File: config.mk
export PLATFORM = asap7
export DESIGN_NAME = cacheline_adaptor
export DESIGN_NICKNAME = d
export VERILOG_FILES = /design/src/rtl/cacheline_adaptor.sv
export SDC_FILE = /design/constraint.sdc
export NUM_CORES = 1
export LEC_CHECK = 0
export BUFFER_PORTS_ARGS = -buffer_cell BUFx3_ASAP7_75t_R
export CORE_MARGIN = 1.5
export CORE_UTILIZATION = 30
export CORNER = WC
export DETAILED_ROUTE_END_ITERATION = 7
export PLACE_DENSITY = 0.64
export SYNTH_ARGS = -nofsm -noshare
export SYNTH_HDL_FRONTEND = slang
export SYNTH_SLANG_ARGS = --single-unit
File: constraint.sdc
# times in ps, capacitances in fF
create_clock -name clk -period 860 [get_ports clk]
set_input_delay 0 -clock clk [delete_from_list [all_inputs] [get_ports clk]]
set_output_delay 0 -clock clk [all_outputs]
set_load 0.5 [all_outputs]
File: src/rtl/cacheline_adaptor.sv
// cacheline_adaptor: bridges a 256-bit cache line port to a 64-bit burst
// memory port. A fill collects four beats into the line buffer. A writeback
// serializes a latched line into four beats. Only one transaction is in
// flight at a time.
//
// Optional build macro: CACHELINE_ADAPTOR_PERF_CNT_EN adds rd_cnt_o/wr_cnt_o,
// which count completed fills and completed writebacks.
module cacheline_adaptor #(
    parameter int LINE_WIDTH  = 256,
    parameter int BURST_WIDTH = 64,
    parameter int ADDR_WIDTH  = 32
) (
    input  logic                   clk,
    input  logic                   rst,
    input  logic [LINE_WIDTH-1:0]  line_i,
    output logic [LINE_WIDTH-1:0]  line_o,
    input  logic [ADDR_WIDTH-1:0]  address_i,
    input  logic                   read_i,
    input  logic                   write_i,
    output logic                   resp_o,
    input  logic [BURST_WIDTH-1:0] burst_i,
    output logic [BURST_WIDTH-1:0] burst_o,
    output logic [ADDR_WIDTH-1:0]  address_o,
    output logic                   read_o,
    output logic                   write_o,
    input  logic                   resp_i
`ifdef CACHELINE_ADAPTOR_PERF_CNT_EN
   ,output logic [31:0]            rd_cnt_o
   ,output logic [31:0]            wr_cnt_o
`endif
);

    localparam int BEATS  = LINE_WIDTH / BURST_WIDTH;
    localparam int CNT_W  = $clog2(BEATS);
    localparam int BW_LOG = $clog2(BURST_WIDTH);
    localparam int OFF_W  = $clog2(LINE_WIDTH / 8);

    localparam logic [CNT_W-1:0]      LAST_BEAT  = CNT_W'(BEATS - 1);
    localparam logic [CNT_W-1:0]      ONE_BEAT   = CNT_W'(1);
    // Clears the byte-offset bits so memory always sees a line-aligned address.
    localparam logic [ADDR_WIDTH-1:0] ALIGN_MASK =
        ~((ADDR_WIDTH'(1) << OFF_W) - ADDR_WIDTH'(1));

    typedef enum logic [1:0] {
        IDLE     = 2'd0,
        RD_BURST = 2'd1,
        WR_BURST = 2'd2,
        DONE     = 2'd3
    } state_t;

    state_t                  state_q;
    logic [CNT_W-1:0]        beat_q;
    logic [LINE_WIDTH-1:0]   line_q;
    logic [ADDR_WIDTH-1:0]   addr_q;
    logic                    read_q;
    logic                    write_q;
    logic                    resp_q;

    logic [CNT_W+BW_LOG-1:0] beat_base_s;
    logic [BURST_WIDTH-1:0]  burst_s;

    // Bit offset of the current beat inside the line buffer, plus the write beat mux.
    always_comb begin
        beat_base_s = {beat_q, {BW_LOG{1'b0}}};
        burst_s     = {BURST_WIDTH{1'b0}};
        if (state_q == WR_BURST) begin
            burst_s = line_q[beat_base_s +: BURST_WIDTH];
        end else begin
            burst_s = {BURST_WIDTH{1'b0}};
        end
    end

    // Transaction FSM: accepts a request, runs the burst, then pulses resp_o once.
    always_ff @(posedge clk) begin
        if (rst) begin
            state_q <= IDLE;
            beat_q  <= {CNT_W{1'b0}};
            line_q  <= {LINE_WIDTH{1'b0}};
            addr_q  <= {ADDR_WIDTH{1'b0}};
            read_q  <= 1'b0;
            write_q <= 1'b0;
            resp_q  <= 1'b0;
        end else begin
            resp_q <= 1'b0;
            case (state_q)
                IDLE: begin
                    // Writeback wins so a dirty victim leaves before its refill arrives.
                    if (write_i) begin
                        line_q  <= line_i;
                        addr_q  <= address_i;
                        write_q <= 1'b1;
                        state_q <= WR_BURST;
                    end else if (read_i) begin
                        addr_q  <= address_i;
                        read_q  <= 1'b1;
                        state_q <= RD_BURST;
                    end else begin
                        state_q <= IDLE;
                    end
                end
                RD_BURST: begin
                    if (resp_i) begin
                        line_q[beat_base_s +: BURST_WIDTH] <= burst_i;
                        if (beat_q == LAST_BEAT) begin
                            beat_q  <= {CNT_W{1'b0}};
                            read_q  <= 1'b0;
                            resp_q  <= 1'b1;
                            state_q <= DONE;
                        end else begin
                            beat_q <= beat_q + ONE_BEAT;
                        end
                    end else begin
                        beat_q <= beat_q;
                    end
                end
                WR_BURST: begin
                    if (resp_i) begin
                        if (beat_q == LAST_BEAT) begin
                            beat_q  <= {CNT_W{1'b0}};
                            write_q <= 1'b0;
                            resp_q  <= 1'b1;
                            state_q <= DONE;
                        end else begin
                            beat_q <= beat_q + ONE_BEAT;
                        end
                    end else begin
                        beat_q <= beat_q;
                    end
                end
                DONE: begin
                    // Requests are ignored here, forcing one idle cycle between transactions.
                    state_q <= IDLE;
                end
                default: begin
                    state_q <= IDLE;
                    read_q  <= 1'b0;
                    write_q <= 1'b0;
                end
            endcase
        end
    end

    assign line_o    = line_q;
    assign burst_o   = burst_s;
    assign address_o = addr_q & ALIGN_MASK;
    assign read_o    = read_q;
    assign write_o   = write_q;
    assign resp_o    = resp_q;

`ifdef CACHELINE_ADAPTOR_PERF_CNT_EN
    logic        is_wr_q;
    logic [31:0] rd_cnt_q;
    logic [31:0] wr_cnt_q;

    // Completion counters: bump the matching counter on the resp_o cycle.
    always_ff @(posedge clk) begin
        if (rst) begin
            is_wr_q  <= 1'b0;
            rd_cnt_q <= 32'd0;
            wr_cnt_q <= 32'd0;
        end else begin
            if (state_q == IDLE) begin
                is_wr_q <= write_i;
            end else begin
                is_wr_q <= is_wr_q;
            end
            if (state_q == DONE) begin
                if (is_wr_q) begin
                    wr_cnt_q <= wr_cnt_q + 32'd1;
                end else begin
                    rd_cnt_q <= rd_cnt_q + 32'd1;
                end
            end else begin
                rd_cnt_q <= rd_cnt_q;
                wr_cnt_q <= wr_cnt_q;
            end
        end
    end

    assign rd_cnt_o = rd_cnt_q;
    assign wr_cnt_o = wr_cnt_q;
`else
    // Counters are not built in this configuration.
`endif

endmodule
==> reports/results.ini, run 1 <==
[floorplan]
design.core.area_um2 = 797.6
horiz_die_dim_um = 31.43
ios = 712
effective_utilization_at_floorplan_pct = 30.39
die_y_um = 31.43
die_area_um2 = 987.5
placement_rows = 104

[detailed_routing]
num_vias = 28130
drt_pre_antenna_iters = 7
routed_wirelength_normalized_by_instance_count_um = 2.612
drt_first_iter_violations = 639
detail_route.drc_violations = 0
wirelength_mm = 10.47
vias_per_cell = 7.021
route.antenna.remaining_nets = 0

[timing]
slew-limit-headroom_pct = 4.178
minimum_clock_period_ps = 747.0
timing_max_transition_violations_final = 0
finalSetupViolCount = 0
hold_viol = 0
max_clock_freq_mhz = 1339
unrepaired_setup_endpoints_after_global_routing = false
worst-slew-pin-transition_ps = 306.6
worst_case_clock_skew_ps = 9.916
totalNegativeSetupSlack_ps = 0
final.period_utilization_pct = 86.86

[setup_path]
arrival_ps = 747
reg2reg_slack_ps = 167
critical_path_start_end_classification = reg -> out
cp_slowest_cell = DFFHQNx3
crit_family = buffers and inverters
regToRegStartpoint = beat_q[1]
required_ps = 860
count_of_cells_along_the_worst_register_to_register_path = 8
critical_path_fanout_max = 67
timing.rr.end = line_o[190]
critical_path_cell_list = BUFx5 > BUFx6f > NAND2x1 > OA211x2 > OA21x2 > BUFx3
crit_path_start_kind = flip-flop
critical_path_buf_inv_count = 3
cp_slowest_stage_delay_ps = 178
worst_setup_path_end_kind = output port

[layout]
footprint_of_the_multi_input_gates_um2 = 125.8
fraction_of_layout_instances_using_a_drive_strength_above_1_pct = 62.36
fill_cells = 3635
layout_nets = 4091
diodes = 0
area_growth_syn_to_layout_pct = 62.04
finish.utilization_pct = 49.25
ff_latch_area_um2 = 84.62

[worst_hold_path]
worst_hold_path.num_cells = 4
worstHoldPathType = in -> reg
timing.hold.worst_endpoint = line_o[108]
timing.hold.worst.start = burst_i[44]

[yosys]
commonest_cells_in_the_netlist = 413 x NAND2x1, 290 x DFFHQNx1, 289 x INVx1
synth_area_um2 = 242.4
xor_and_xnor_fraction_of_the_mapped_netlist_area_pct = 0.1323
main_combinational_cell_family_by_area_after_synthesis = compound AO/OA/AOI/OAI gates
synth-main-ff-cell = DFFHQNx1
synth-async-reset-ratio_pct = 0
synth_simple_gate_area_share_pct = 25.50
post_synth_top_area_share_pct = 34.89
synth_top_area_cell = DFFHQNx1
synth_compound_area_share_pct = 26.28
synth_cells = 1999
synth.most_common_cell = NAND2x1
mean_area_per_synthesized_cell_um2 = 0.1213
synth.lib_cells_used.distinct = 25
yosys_register_bits = 290
synth.yosys.seq_area_share_pct = 34.89
synth-adder-area-share_pct = 0
synth_area_leaders = DFFHQNx1 35%, AO221x1 15%, NAND2x1 15%, OA211x2 7.7%, AND3x1 5.4%
synth-warning-count = 1

[global_routing]
grt_overflow = 0
largest_net_degree_at_the_start_of_global_routing = 101
first_pass_grt_wire_length_mm = 14.11
grt_usage_pct = 11.35
number_of_global_route_vias_before_repair = 22720

[clock_tree]
cts_inserted_buffers = 19
register_clock_pin_slew_on_the_reported_worst_setup_and_hold_paths_ps = 24
cts_tree = done
clock_sinks = 290
cts.hold.buffers_added = 563
worst_skew_pair_latency_ps = 127
cts_post_setup_buffers_inserted = 0
maximum_buffer_depth_of_the_clock_tree = 3
cts_resized = 0
clockRootBuffer = BUFx8
htreeDepth = 1

[run_status]
run_status = finished clean

[placed_design]
place.port_buffers = 701
gp_routability_congestion = 0.6113
post-dp-hpwl_mm = 6.882

[power_and_ir_drop]
ir_worst_vdd_v = 0.001326
total_leakage_power_nw = 5337
power_density_nw_per_um2 = 2663

[flow_run]
drv_cap = 0

-- kinds of logic after synthesis --
logic type,after synthesis
flops,290
buf+inv,528
compound gates,492
other cells,1
xor+xnor,2
simple gates,686
-- state kept, by name, indices dropped and copies added, names as in the netlist --
signal	flops
read_o	1
line_o	256
beat_q	2
state_q	2
addr_q	27
write_o	1
resp_o	1
-- how the worst max path moves through the flow --
stage	start	endpoint	slack, ps	cells after the start
6_report	beat_q[0]	burst_o[45]	113	6
5_1_grt	beat_q[0]	burst_o[0]	109	6
4_1_cts	beat_q[0]	burst_o[0]	144	6
3_5_place_dp	beat_q[1]	line_o[181]	244	6
3_3_place_gp	beat_q[1]	line_o[183]	246	6
2_1_floorplan	state_q[0]	line_o[100]	468	7
-- layer usage --
layer	vias to the layer above	wire [um]	GRT usage (%)
M1	10370	-	-
M2	14650	3300	23.46
M3	2594	5007	22.02
M4	521	1544	5.523
M5	3	608	4.624
M6	0	3	0
M7	-	0	0
-- area by class of cell --
class | instances | area share [%]
Sequential cell | 290 | 21.54
Inverter | 292 | 3.281
Tie cell | 5 | 0.05568
Timing Repair Buffer | 1946 | 39.14
Clock buffer | 27 | 1.863
Multi-Input combinational cell | 1180 | 32.03
Clock inverter | 6 | 0.1448
Tap cell | 261 | 1.938
-- layout by cell type, fill, tap and decap left out, types with 6 or more instances in the layout --
master / netlist / final
AND2x2: 6 / 6
OA21x2: 68 / 68
BUFx2: 155 / 1221
INVx1: 289 / 288
BUFx6f: 9 / 10
OA211x2: 160 / 160
BUFx5: 0 / 12
AND3x1: 149 / 149
AND3x2: 112 / 112
BUFx16f: 0 / 16
DFFHQNx1: 290 / 288
BUFx3: 64 / 704
AO221x1: 252 / 252
NAND2x1: 413 / 413
-- power by group --
part           leakage [nW]  internal [mW]  switching [mW]
combinational          4360          0.230           0.153
clock                   167          0.143           0.124
sequential              813          0.359          0.0309
-- per-stage QoR --
step	area, um^2	worst slack [ps]	hold WS (ps)	power, mW	std cells
4_1_cts	345.6	144.1	-74.83	0.9897	3365
6_report	392.8	113.0	2.176	1.046	4007
3_3_place_gp	296.7	245.5	24.97	0.6835	2769
5_1_grt	392.8	108.6	0.3641	1.074	4007
2_1_floorplan	242.6	467.5	-5.144	0.5782	2003
3_5_place_dp	296.7	244.1	25.13	0.6850	2769
-- worst register-to-register path, delay by kind of cell, from the launching register on --
kind                   cells  stage delay [ps]
and+or+nand+nor            2               95
DFF                        1              185
AOI/OAI and AO/OA          2              159
buffers and inverters      4              251
Power figures use the tool's default switching activity.
==> inputs of run 2 (changes only) <==
- ABC_AREA: unset -> 1
- clock period: 860 -> 630 ps (I/O delays scaled with it)
==> reports/results.ini, run 2 <==
[run_status]
run_status = finished with violations  ; was finished clean
violations = hold timing

[floorplan]
design.core.area_um2 = 1090  ; was 797.6 um^2
effective_utilization_at_floorplan_pct = 30.26  ; was 30.39%
placement_rows = 122  ; was 104
die_y_um = 36.16  ; was 31.43 um
horiz_die_dim_um = 36.16  ; was 31.43 um
die_area_um2 = 1308  ; was 987.5 um^2
ios = 712  ; unchanged

[layout]
fraction_of_layout_instances_using_a_drive_strength_above_1_pct = 54.51  ; was 62.36%
most-common-layout-cells = 1,606 x BUFx2, 729 x OAI21x1, 726 x BUFx3  ; was 1,221 x BUFx2, 704 x BUFx3, 413 x NAND2x1
finalNonFillerCells = 5131  ; was 4,007
diodes = 0  ; unchanged
finish.utilization_pct = 47.11  ; was 49.25%
area_growth_syn_to_layout_pct = 55.71  ; was 62.04%
layout_nets = 5170  ; was 4,091
layout.cells.most_common = BUFx2  ; unchanged
footprint_of_the_multi_input_gates_um2 = 209.6  ; was 125.8 um^2
fill_cells = 5305  ; was 3,635
largest_register_ff_count = 256  ; unchanged
ff_latch_area_um2 = 84.65  ; was 84.62 um^2

[clock_tree]
htreeDepth = 1  ; unchanged
worst_skew_pair_latency_ps = 134  ; was 127 ps
cts_inserted_buffers = 20  ; was 19
register_clock_pin_slew_on_the_reported_worst_setup_and_hold_paths_ps = 24  ; about the same
clockRootBuffer = BUFx8  ; unchanged
clock_sinks = 290  ; unchanged
maximum_buffer_depth_of_the_clock_tree = 3  ; unchanged
cts_tree = done  ; unchanged

[power_and_ir_drop]
p_seq_share_pct = 30.3  ; was 37.3%
power_density_nw_per_um2 = 3427  ; was 2663 nW/um^2
p_comb_share_pct = 46.0  ; was 37.1%
switching_power_mw = 0.6025  ; was 0.3082 mW
report.power.total_mw = 1.761  ; was 1.046 mW
switching_share_pct = 34.22  ; was 29.46%
clock_network_power_share_pct = 23.7  ; was 25.6%
total_leakage_power_nw = 6315  ; was 5337 nW
ir_worst_vdd_v = 0.002300  ; was 0.001326 V
p_int_mw = 1.152  ; was 0.7325 mW

[global_routing]
first_pass_grt_wire_length_mm = 17.59  ; was 14.11 mm
grt_overflow = 0  ; unchanged
grt_usage_pct = 10.90  ; was 11.35%
largest_net_degree_at_the_start_of_global_routing = 63  ; was 101
number_of_global_route_vias_before_repair = 28070  ; was 22,720

[timing]
finalSetupViolCount = 0  ; unchanged
unrepaired_setup_endpoints_after_global_routing = false  ; unchanged
hold_viol = 26  ; was 0
slew-limit-headroom_pct = 11.26  ; was 4.178%
final.period_utilization_pct = 97.75
max_clock_freq_mhz = 1624
worst-slew-pin-transition_ps = 284.0  ; was 306.6 ps
minimum_clock_period_ps = 615.8
totalNegativeSetupSlack_ps = 0  ; unchanged
fin_hold_ws_ps = -63.81  ; was 2.176 ps
timing_max_transition_violations_final = 0  ; unchanged
worst_case_clock_skew_ps = 14.44  ; was 9.916 ps

[setup_path]
cp_slowest_cell = DFFHQNx1  ; was DFFHQNx3
critical_path_start_end_classification = reg -> reg  ; was reg -> out
arrival_ps = 726  ; was 747 ps
timing.critical_path.mode_cell = BUFx2
required_ps = 740  ; was 860 ps
critical_path_buf_inv_count = 7  ; was 3
cp_slowest_stage_delay_ps = 128  ; was 178 ps
critical_path_cell_list = INVx6 > BUFx6f > BUFx3 > OAI21x1 > BUFx2 > OAI21x1 > BUFx2 > OAI21x1 > BUFx2 > NOR2x1 > BUFx2  ; was BUFx5 > BUFx6f > NAND2x1 > OA211x2 > OA21x2 > BUFx3
worst_setup_path_end_kind = flip-flop  ; was output port
reg2reg_slack_ps = 14  ; was 167 ps
crit_path_start_kind = flip-flop  ; unchanged
critical_path_fanout_max = 55  ; was 67
crit_family = buffers and inverters  ; unchanged

[yosys]
commonest_cells_in_the_netlist = 729 x OAI21x1, 315 x NOR2x1, 294 x INVx1  ; was 413 x NAND2x1, 290 x DFFHQNx1, 289 x INVx1
synth_area_leaders = OAI21x1 26%, DFFHQNx1 26%, NAND3x1 12%, NOR2x1 8.4%, AOI22x1 5.7%  ; was DFFHQNx1 35%, AO221x1 15%, NAND2x1 15%, OA211x2 7.7%, AND3x1 5.4%
synth-warning-count = 1  ; unchanged
synth.yosys.seq_area_share_pct = 25.63  ; was 34.89%
synth.lib_cells_used.distinct = 25  ; unchanged
synth.most_common_cell = OAI21x1  ; was NAND2x1
synth-async-reset-ratio_pct = 0  ; unchanged
synth_cells = 2676  ; was 1,999
synth_top_area_cell = OAI21x1  ; was DFFHQNx1
synth-main-ff-cell = DFFHQNx1  ; unchanged
post_synth_top_area_share_pct = 25.77  ; was 34.89%
synth_area_um2 = 329.9  ; was 242.4 um^2
mean_area_per_synthesized_cell_um2 = 0.1233  ; was 0.1213 um^2
yosys_register_bits = 290  ; unchanged

[detailed_routing]
m4_wirelength_mm = 1.370  ; was 1.544 mm
m2_length_mm = 4.169  ; was 3.300 mm
route.antenna.remaining_nets = 0  ; unchanged
vias_per_cell = 6.668  ; was 7.021
drt_first_iter_violations = 398  ; was 639
detail_route.drc_violations = 0  ; unchanged
m3RoutedLength_mm = 6.384  ; was 5.007 mm
routed_wirelength_normalized_by_instance_count_um = 2.498  ; was 2.612 um
wirelength_mm = 12.82  ; was 10.47 mm
num_vias = 34220  ; was 28,130
drt_pre_antenna_iters = 4  ; was 7

[flow_run]
drv_cap = 0  ; unchanged

[placed_design]
gp_routability_congestion = 0.5887  ; was 0.6113
place.detailed.instances = 3521  ; was 2,769
post-dp-hpwl_mm = 8.936  ; was 6.882 mm
place.port_buffers = 701  ; unchanged

[worst_hold_path]
worstHoldPathType = in -> reg  ; unchanged

run 2: per-layer routing:
layer	vias to the layer above	share of wire, %	GRT usage [%]
M7	-	0	0
M2	18230	33	22.95
M6	0	0	0
M4	619	11	3.246
M3	2289	50	22.48
M1	13080	-	-
M5	0	7.0	4.336
run 2: power groups by stage:
| stage | combinational, mW | clock (mW) | sequential, mW |
|---|---|---|---|
| finish | 0.809 | 0.417 | 0.534 |
| global route | 0.846 | 0.433 | 0.537 |
| CTS | 0.702 | 0.421 | 0.534 |
| detailed placement | 0.612 | 0 | 0.547 |
| global placement | 0.610 | 0 | 0.547 |
| floorplan | 0.423 | 0 | 0.542 |
run 2: logic make-up after synthesis:
family                 Yosys count  share of synthesized area, %
and+or+nand+nor                860                         28.59
other                            1                       0.01326
buffers and inverters          568                         10.83
DFF                            290                         25.63
AOI/OAI and AO/OA              957                         34.93
run 2: cell type report:
cell class | instances | area share [%]
clock inverter | 1 | 0.01419
clock buffer | 33 | 1.799
tap | 306 | 1.737
sequential | 290 | 16.48
inverter | 302 | 2.688
multi-input combinational | 1817 | 40.81
tie | 5 | 0.04257
timing repair buffer | 2377 | 36.43
run 2: worst min-delay path, stage by stage:
cell and delay, ps:
BUFx3 22, NAND2x1 20, OAI21x1 15, NOR2x1 17, NOR2x1 16
run 2: metrics by stage:
stage	setup WS (ps)	instance area, um^2
4_1_cts	4.423	450.7
3_3_place_gp	78.76	388.9
2_1_floorplan	223.9	330.1
6_report	14.16	513.7
5_1_grt	0.4423	513.7
3_5_place_dp	73.24	388.9
run 2: timing repair:
action                     4_1_cts  5_1_grt
hold endpoints to repair       290      186
setup endpoints to repair       56       38
setup buffers                    4        0
hold buffers                   714      857
resized for setup                5        7
run 2: path summary, 6_finish.rpt:
check              start          end  cells past startpoint
max reg2reg   state_q[1]  line_o[111]                     11
min reg2reg   line_o[72]   line_o[72]                      2
min          line_i[206]  line_o[206]                      5
max           state_q[1]  line_o[111]                     11
==> inputs of run 3 (changes only) <==
- CORE_UTILIZATION: 30 -> 45
- PLACE_DENSITY: 0.64 -> 0.84
- SKIP_CTS_REPAIR_TIMING: unset -> 1
- SLEW_MARGIN: unset -> 10
==> reports/results.ini, run 3 (synthesis gave the netlist of run 2 again) <==
[run_status]
violations = hold timing, setup timing  ; was hold timing
run_status = finished with violations  ; unchanged

[timing]
finalSetupViolCount = 2  ; was 0
fin_ws_ps = -17.50  ; was 14.16 ps
timing_max_transition_violations_final = 0  ; unchanged
final.period_utilization_pct = 102.8  ; was 97.75%
fin_hold_ws_ps = -77.98  ; was -63.81 ps
minimum_clock_period_ps = 647.5  ; was 615.8 ps
worst_case_clock_skew_ps = 17.87  ; was 14.44 ps
max_clock_freq_mhz = 1544  ; was 1624 MHz
hold_viol = 152  ; was 26
worst-slew-pin-transition_ps = 276.9  ; was 284.0 ps
slew-limit-headroom_pct = 13.46  ; was 11.26%

[floorplan]
ios = 712  ; unchanged
effective_utilization_at_floorplan_pct = 45.62  ; was 30.26%
horiz_die_dim_um = 30.08  ; was 36.16 um
placement_rows = 99  ; was 122
die_y_um = 30.08  ; was 36.16 um
design.core.area_um2 = 723.2  ; was 1090 um^2
die_area_um2 = 904.6  ; was 1308 um^2

[layout]
layout.cells.most_common = BUFx2  ; unchanged
fraction_of_layout_instances_using_a_drive_strength_above_1_pct = 44.44  ; was 54.51%
layout_nets = 4292  ; was 5,170
fill_cells = 3027  ; was 5,305
area_growth_syn_to_layout_pct = 35.27  ; was 55.71%
most-common-layout-cells = 747 x BUFx2, 729 x OAI21x1, 714 x BUFx3  ; was 1,606 x BUFx2, 729 x OAI21x1, 726 x BUFx3
largest_register_ff_count = 256  ; unchanged
diodes = 0  ; unchanged

[power_and_ir_drop]
report.power.total_mw = 1.596  ; was 1.761 mW
ir_worst_vdd_v = 0.002763  ; was 0.002300 V
power_density_nw_per_um2 = 3576  ; was 3427 nW/um^2
total_leakage_power_nw = 5272  ; was 6315 nW

[setup_path]
crit_path_start_kind = flip-flop  ; unchanged
critical_path_fanout_max = 50  ; was 55
arrival_ps = 760  ; was 726 ps
required_ps = 742  ; was 740 ps
critical_path_start_end_classification = reg -> reg  ; unchanged
reg2reg_slack_ps = -17  ; was 14 ps
timing.rr.end = line_o[4]  ; was line_o[111]
regToRegStartpoint = state_q[0]  ; was state_q[1]
worst_setup_path_end_kind = flip-flop  ; unchanged
count_of_cells_along_the_worst_register_to_register_path = 10  ; was 11

[detailed_routing]
num_vias = 31210  ; was 34,220
route.antenna.remaining_nets = 0  ; unchanged
vias_per_cell = 7.436  ; was 6.668
drt_first_iter_violations = 447  ; was 398
detail_route.drc_violations = 0  ; unchanged
wirelength_mm = 11.62  ; was 12.82 mm
routed_wirelength_normalized_by_instance_count_um = 2.768  ; was 2.498 um
drt_pre_antenna_iters = 6  ; was 4

[clock_tree]
cts_inserted_buffers = 20  ; unchanged
htreeDepth = 1  ; unchanged
worst_skew_pair_latency_ps = 134  ; about the same
cts_tree = done  ; unchanged
clockRootBuffer = BUFx8  ; unchanged
clock_sinks = 290  ; unchanged
register_clock_pin_slew_on_the_reported_worst_setup_and_hold_paths_ps = 25  ; was 24 ps
maximum_buffer_depth_of_the_clock_tree = 3  ; unchanged

[worst_hold_path]
timing.hold.worst.start = line_i[151]  ; was line_i[206]
worstHoldPathType = in -> reg  ; unchanged
worst_hold_path.num_cells = 5  ; unchanged
timing.hold.worst_endpoint = line_o[151]  ; was line_o[206]

[flow_run]
drv_cap = 0  ; unchanged

[placed_design]
gp_routability_congestion = 0.5960  ; was 0.5887
place.port_buffers = 701  ; unchanged
dpl_worst_slack_ps = 68.20  ; was 73.24 ps
post-dp-hpwl_mm = 7.852  ; was 8.936 mm

[global_routing]
largest_net_degree_at_the_start_of_global_routing = 67  ; was 63
grt_overflow = 0  ; unchanged
grt_usage_pct = 13.13  ; was 10.90%
number_of_global_route_vias_before_repair = 24180  ; was 28,070
first_pass_grt_wire_length_mm = 14.88  ; was 17.59 mm

[run 3: cell types whose count changed in the layout (fill, tap and decap cells not counted), moves of 2 or more]
cell,change
BUFx6f,-5
BUFx4f,+2
BUFx24,-5
BUFx5,-2
INVx3,+3
BUFx3,-12
BUFx2,-859
BUFx10,-3
INVx4,+2
[run 3: power by group]
group          internal, mW  switching, mW  total, mW
clock                 0.190          0.172      0.362
combinational         0.319          0.375      0.699
sequential            0.507         0.0273      0.535
[run 3: per-stage QoR]
stage | hold slack (ps) | TNS, ps | util, % | area, um^2 | instances
after global routing | -79.91 | -105.9 | 61.71 | 446.3 | 4197
after detailed placement | 37.84 | 0 | 53.38 | 386.0 | 3455
after CTS | -112.5 | -2266 | 54.53 | 394.4 | 3491
final | -77.98 | -32.17 | 61.71 | 446.3 | 4197
after global placement | 37.10 | 0 | 53.38 | 386.0 | 3455
after floorplan | 10.38 | 0 | - | 330.1 | 2680
[run 3: worst max-delay path, cell delays in order, from the launching register on]
cell and delay, ps:
DFFHQNx3 118, BUFx5 87, BUFx5 126, OAI21x1 34
BUFx2 42, OAI21x1 11, BUFx2 38, OAI21x1 14
BUFx2 40, NOR2x1 15, BUFx2 27
[run 3: final cells by class]
| type | count | area, um^2 | share of cell area (%) |
|---|---|---|---|
| Timing Repair inverter | 2 | 0.1750 | 0.03920 |
| Sequential cell | 290 | 84.65 | 18.97 |
| Inverter | 302 | 13.98 | 3.133 |
| Tap cell | 248 | 7.232 | 1.620 |
| Timing Repair Buffer | 1497 | 122.0 | 27.34 |
| Multi-Input combinational cell | 1817 | 209.7 | 46.99 |
| Tie cell | 5 | 0.2187 | 0.04901 |
| Clock buffer | 29 | 7.188 | 1.611 |
| Clock inverter | 7 | 1.123 | 0.2516 |
[run 3: routing by layer]
| layer | wire, um | vias up | global-route usage [%] |
|---|---|---|---|
| M2 | 3496 | 16390 | 28.92 |
| M6 | 0 | 2 | 0 |
| M1 | - | 11320 | - |
| M7 | 0 | - | 0 |
| M4 | 1562 | 662 | 4.239 |
| M5 | 908 | 6 | 6.060 |
| M3 | 5650 | 2826 | 25.30 |
[run 3: worst max path at each step]
stage / slack, ps / start / endpoint / depth (start not counted)
floorplan: 224 / state_q[1] / line_o[58] / 8
global placement: 73 / beat_q[1] / burst_o[62] / 7
detailed placement: 68 / beat_q[1] / burst_o[5] / 7
CTS: -84 / beat_q[1] / burst_o[5] / 7
global route: -25 / state_q[0] / line_o[4] / 10
finish: -17 / state_q[0] / line_o[4] / 10
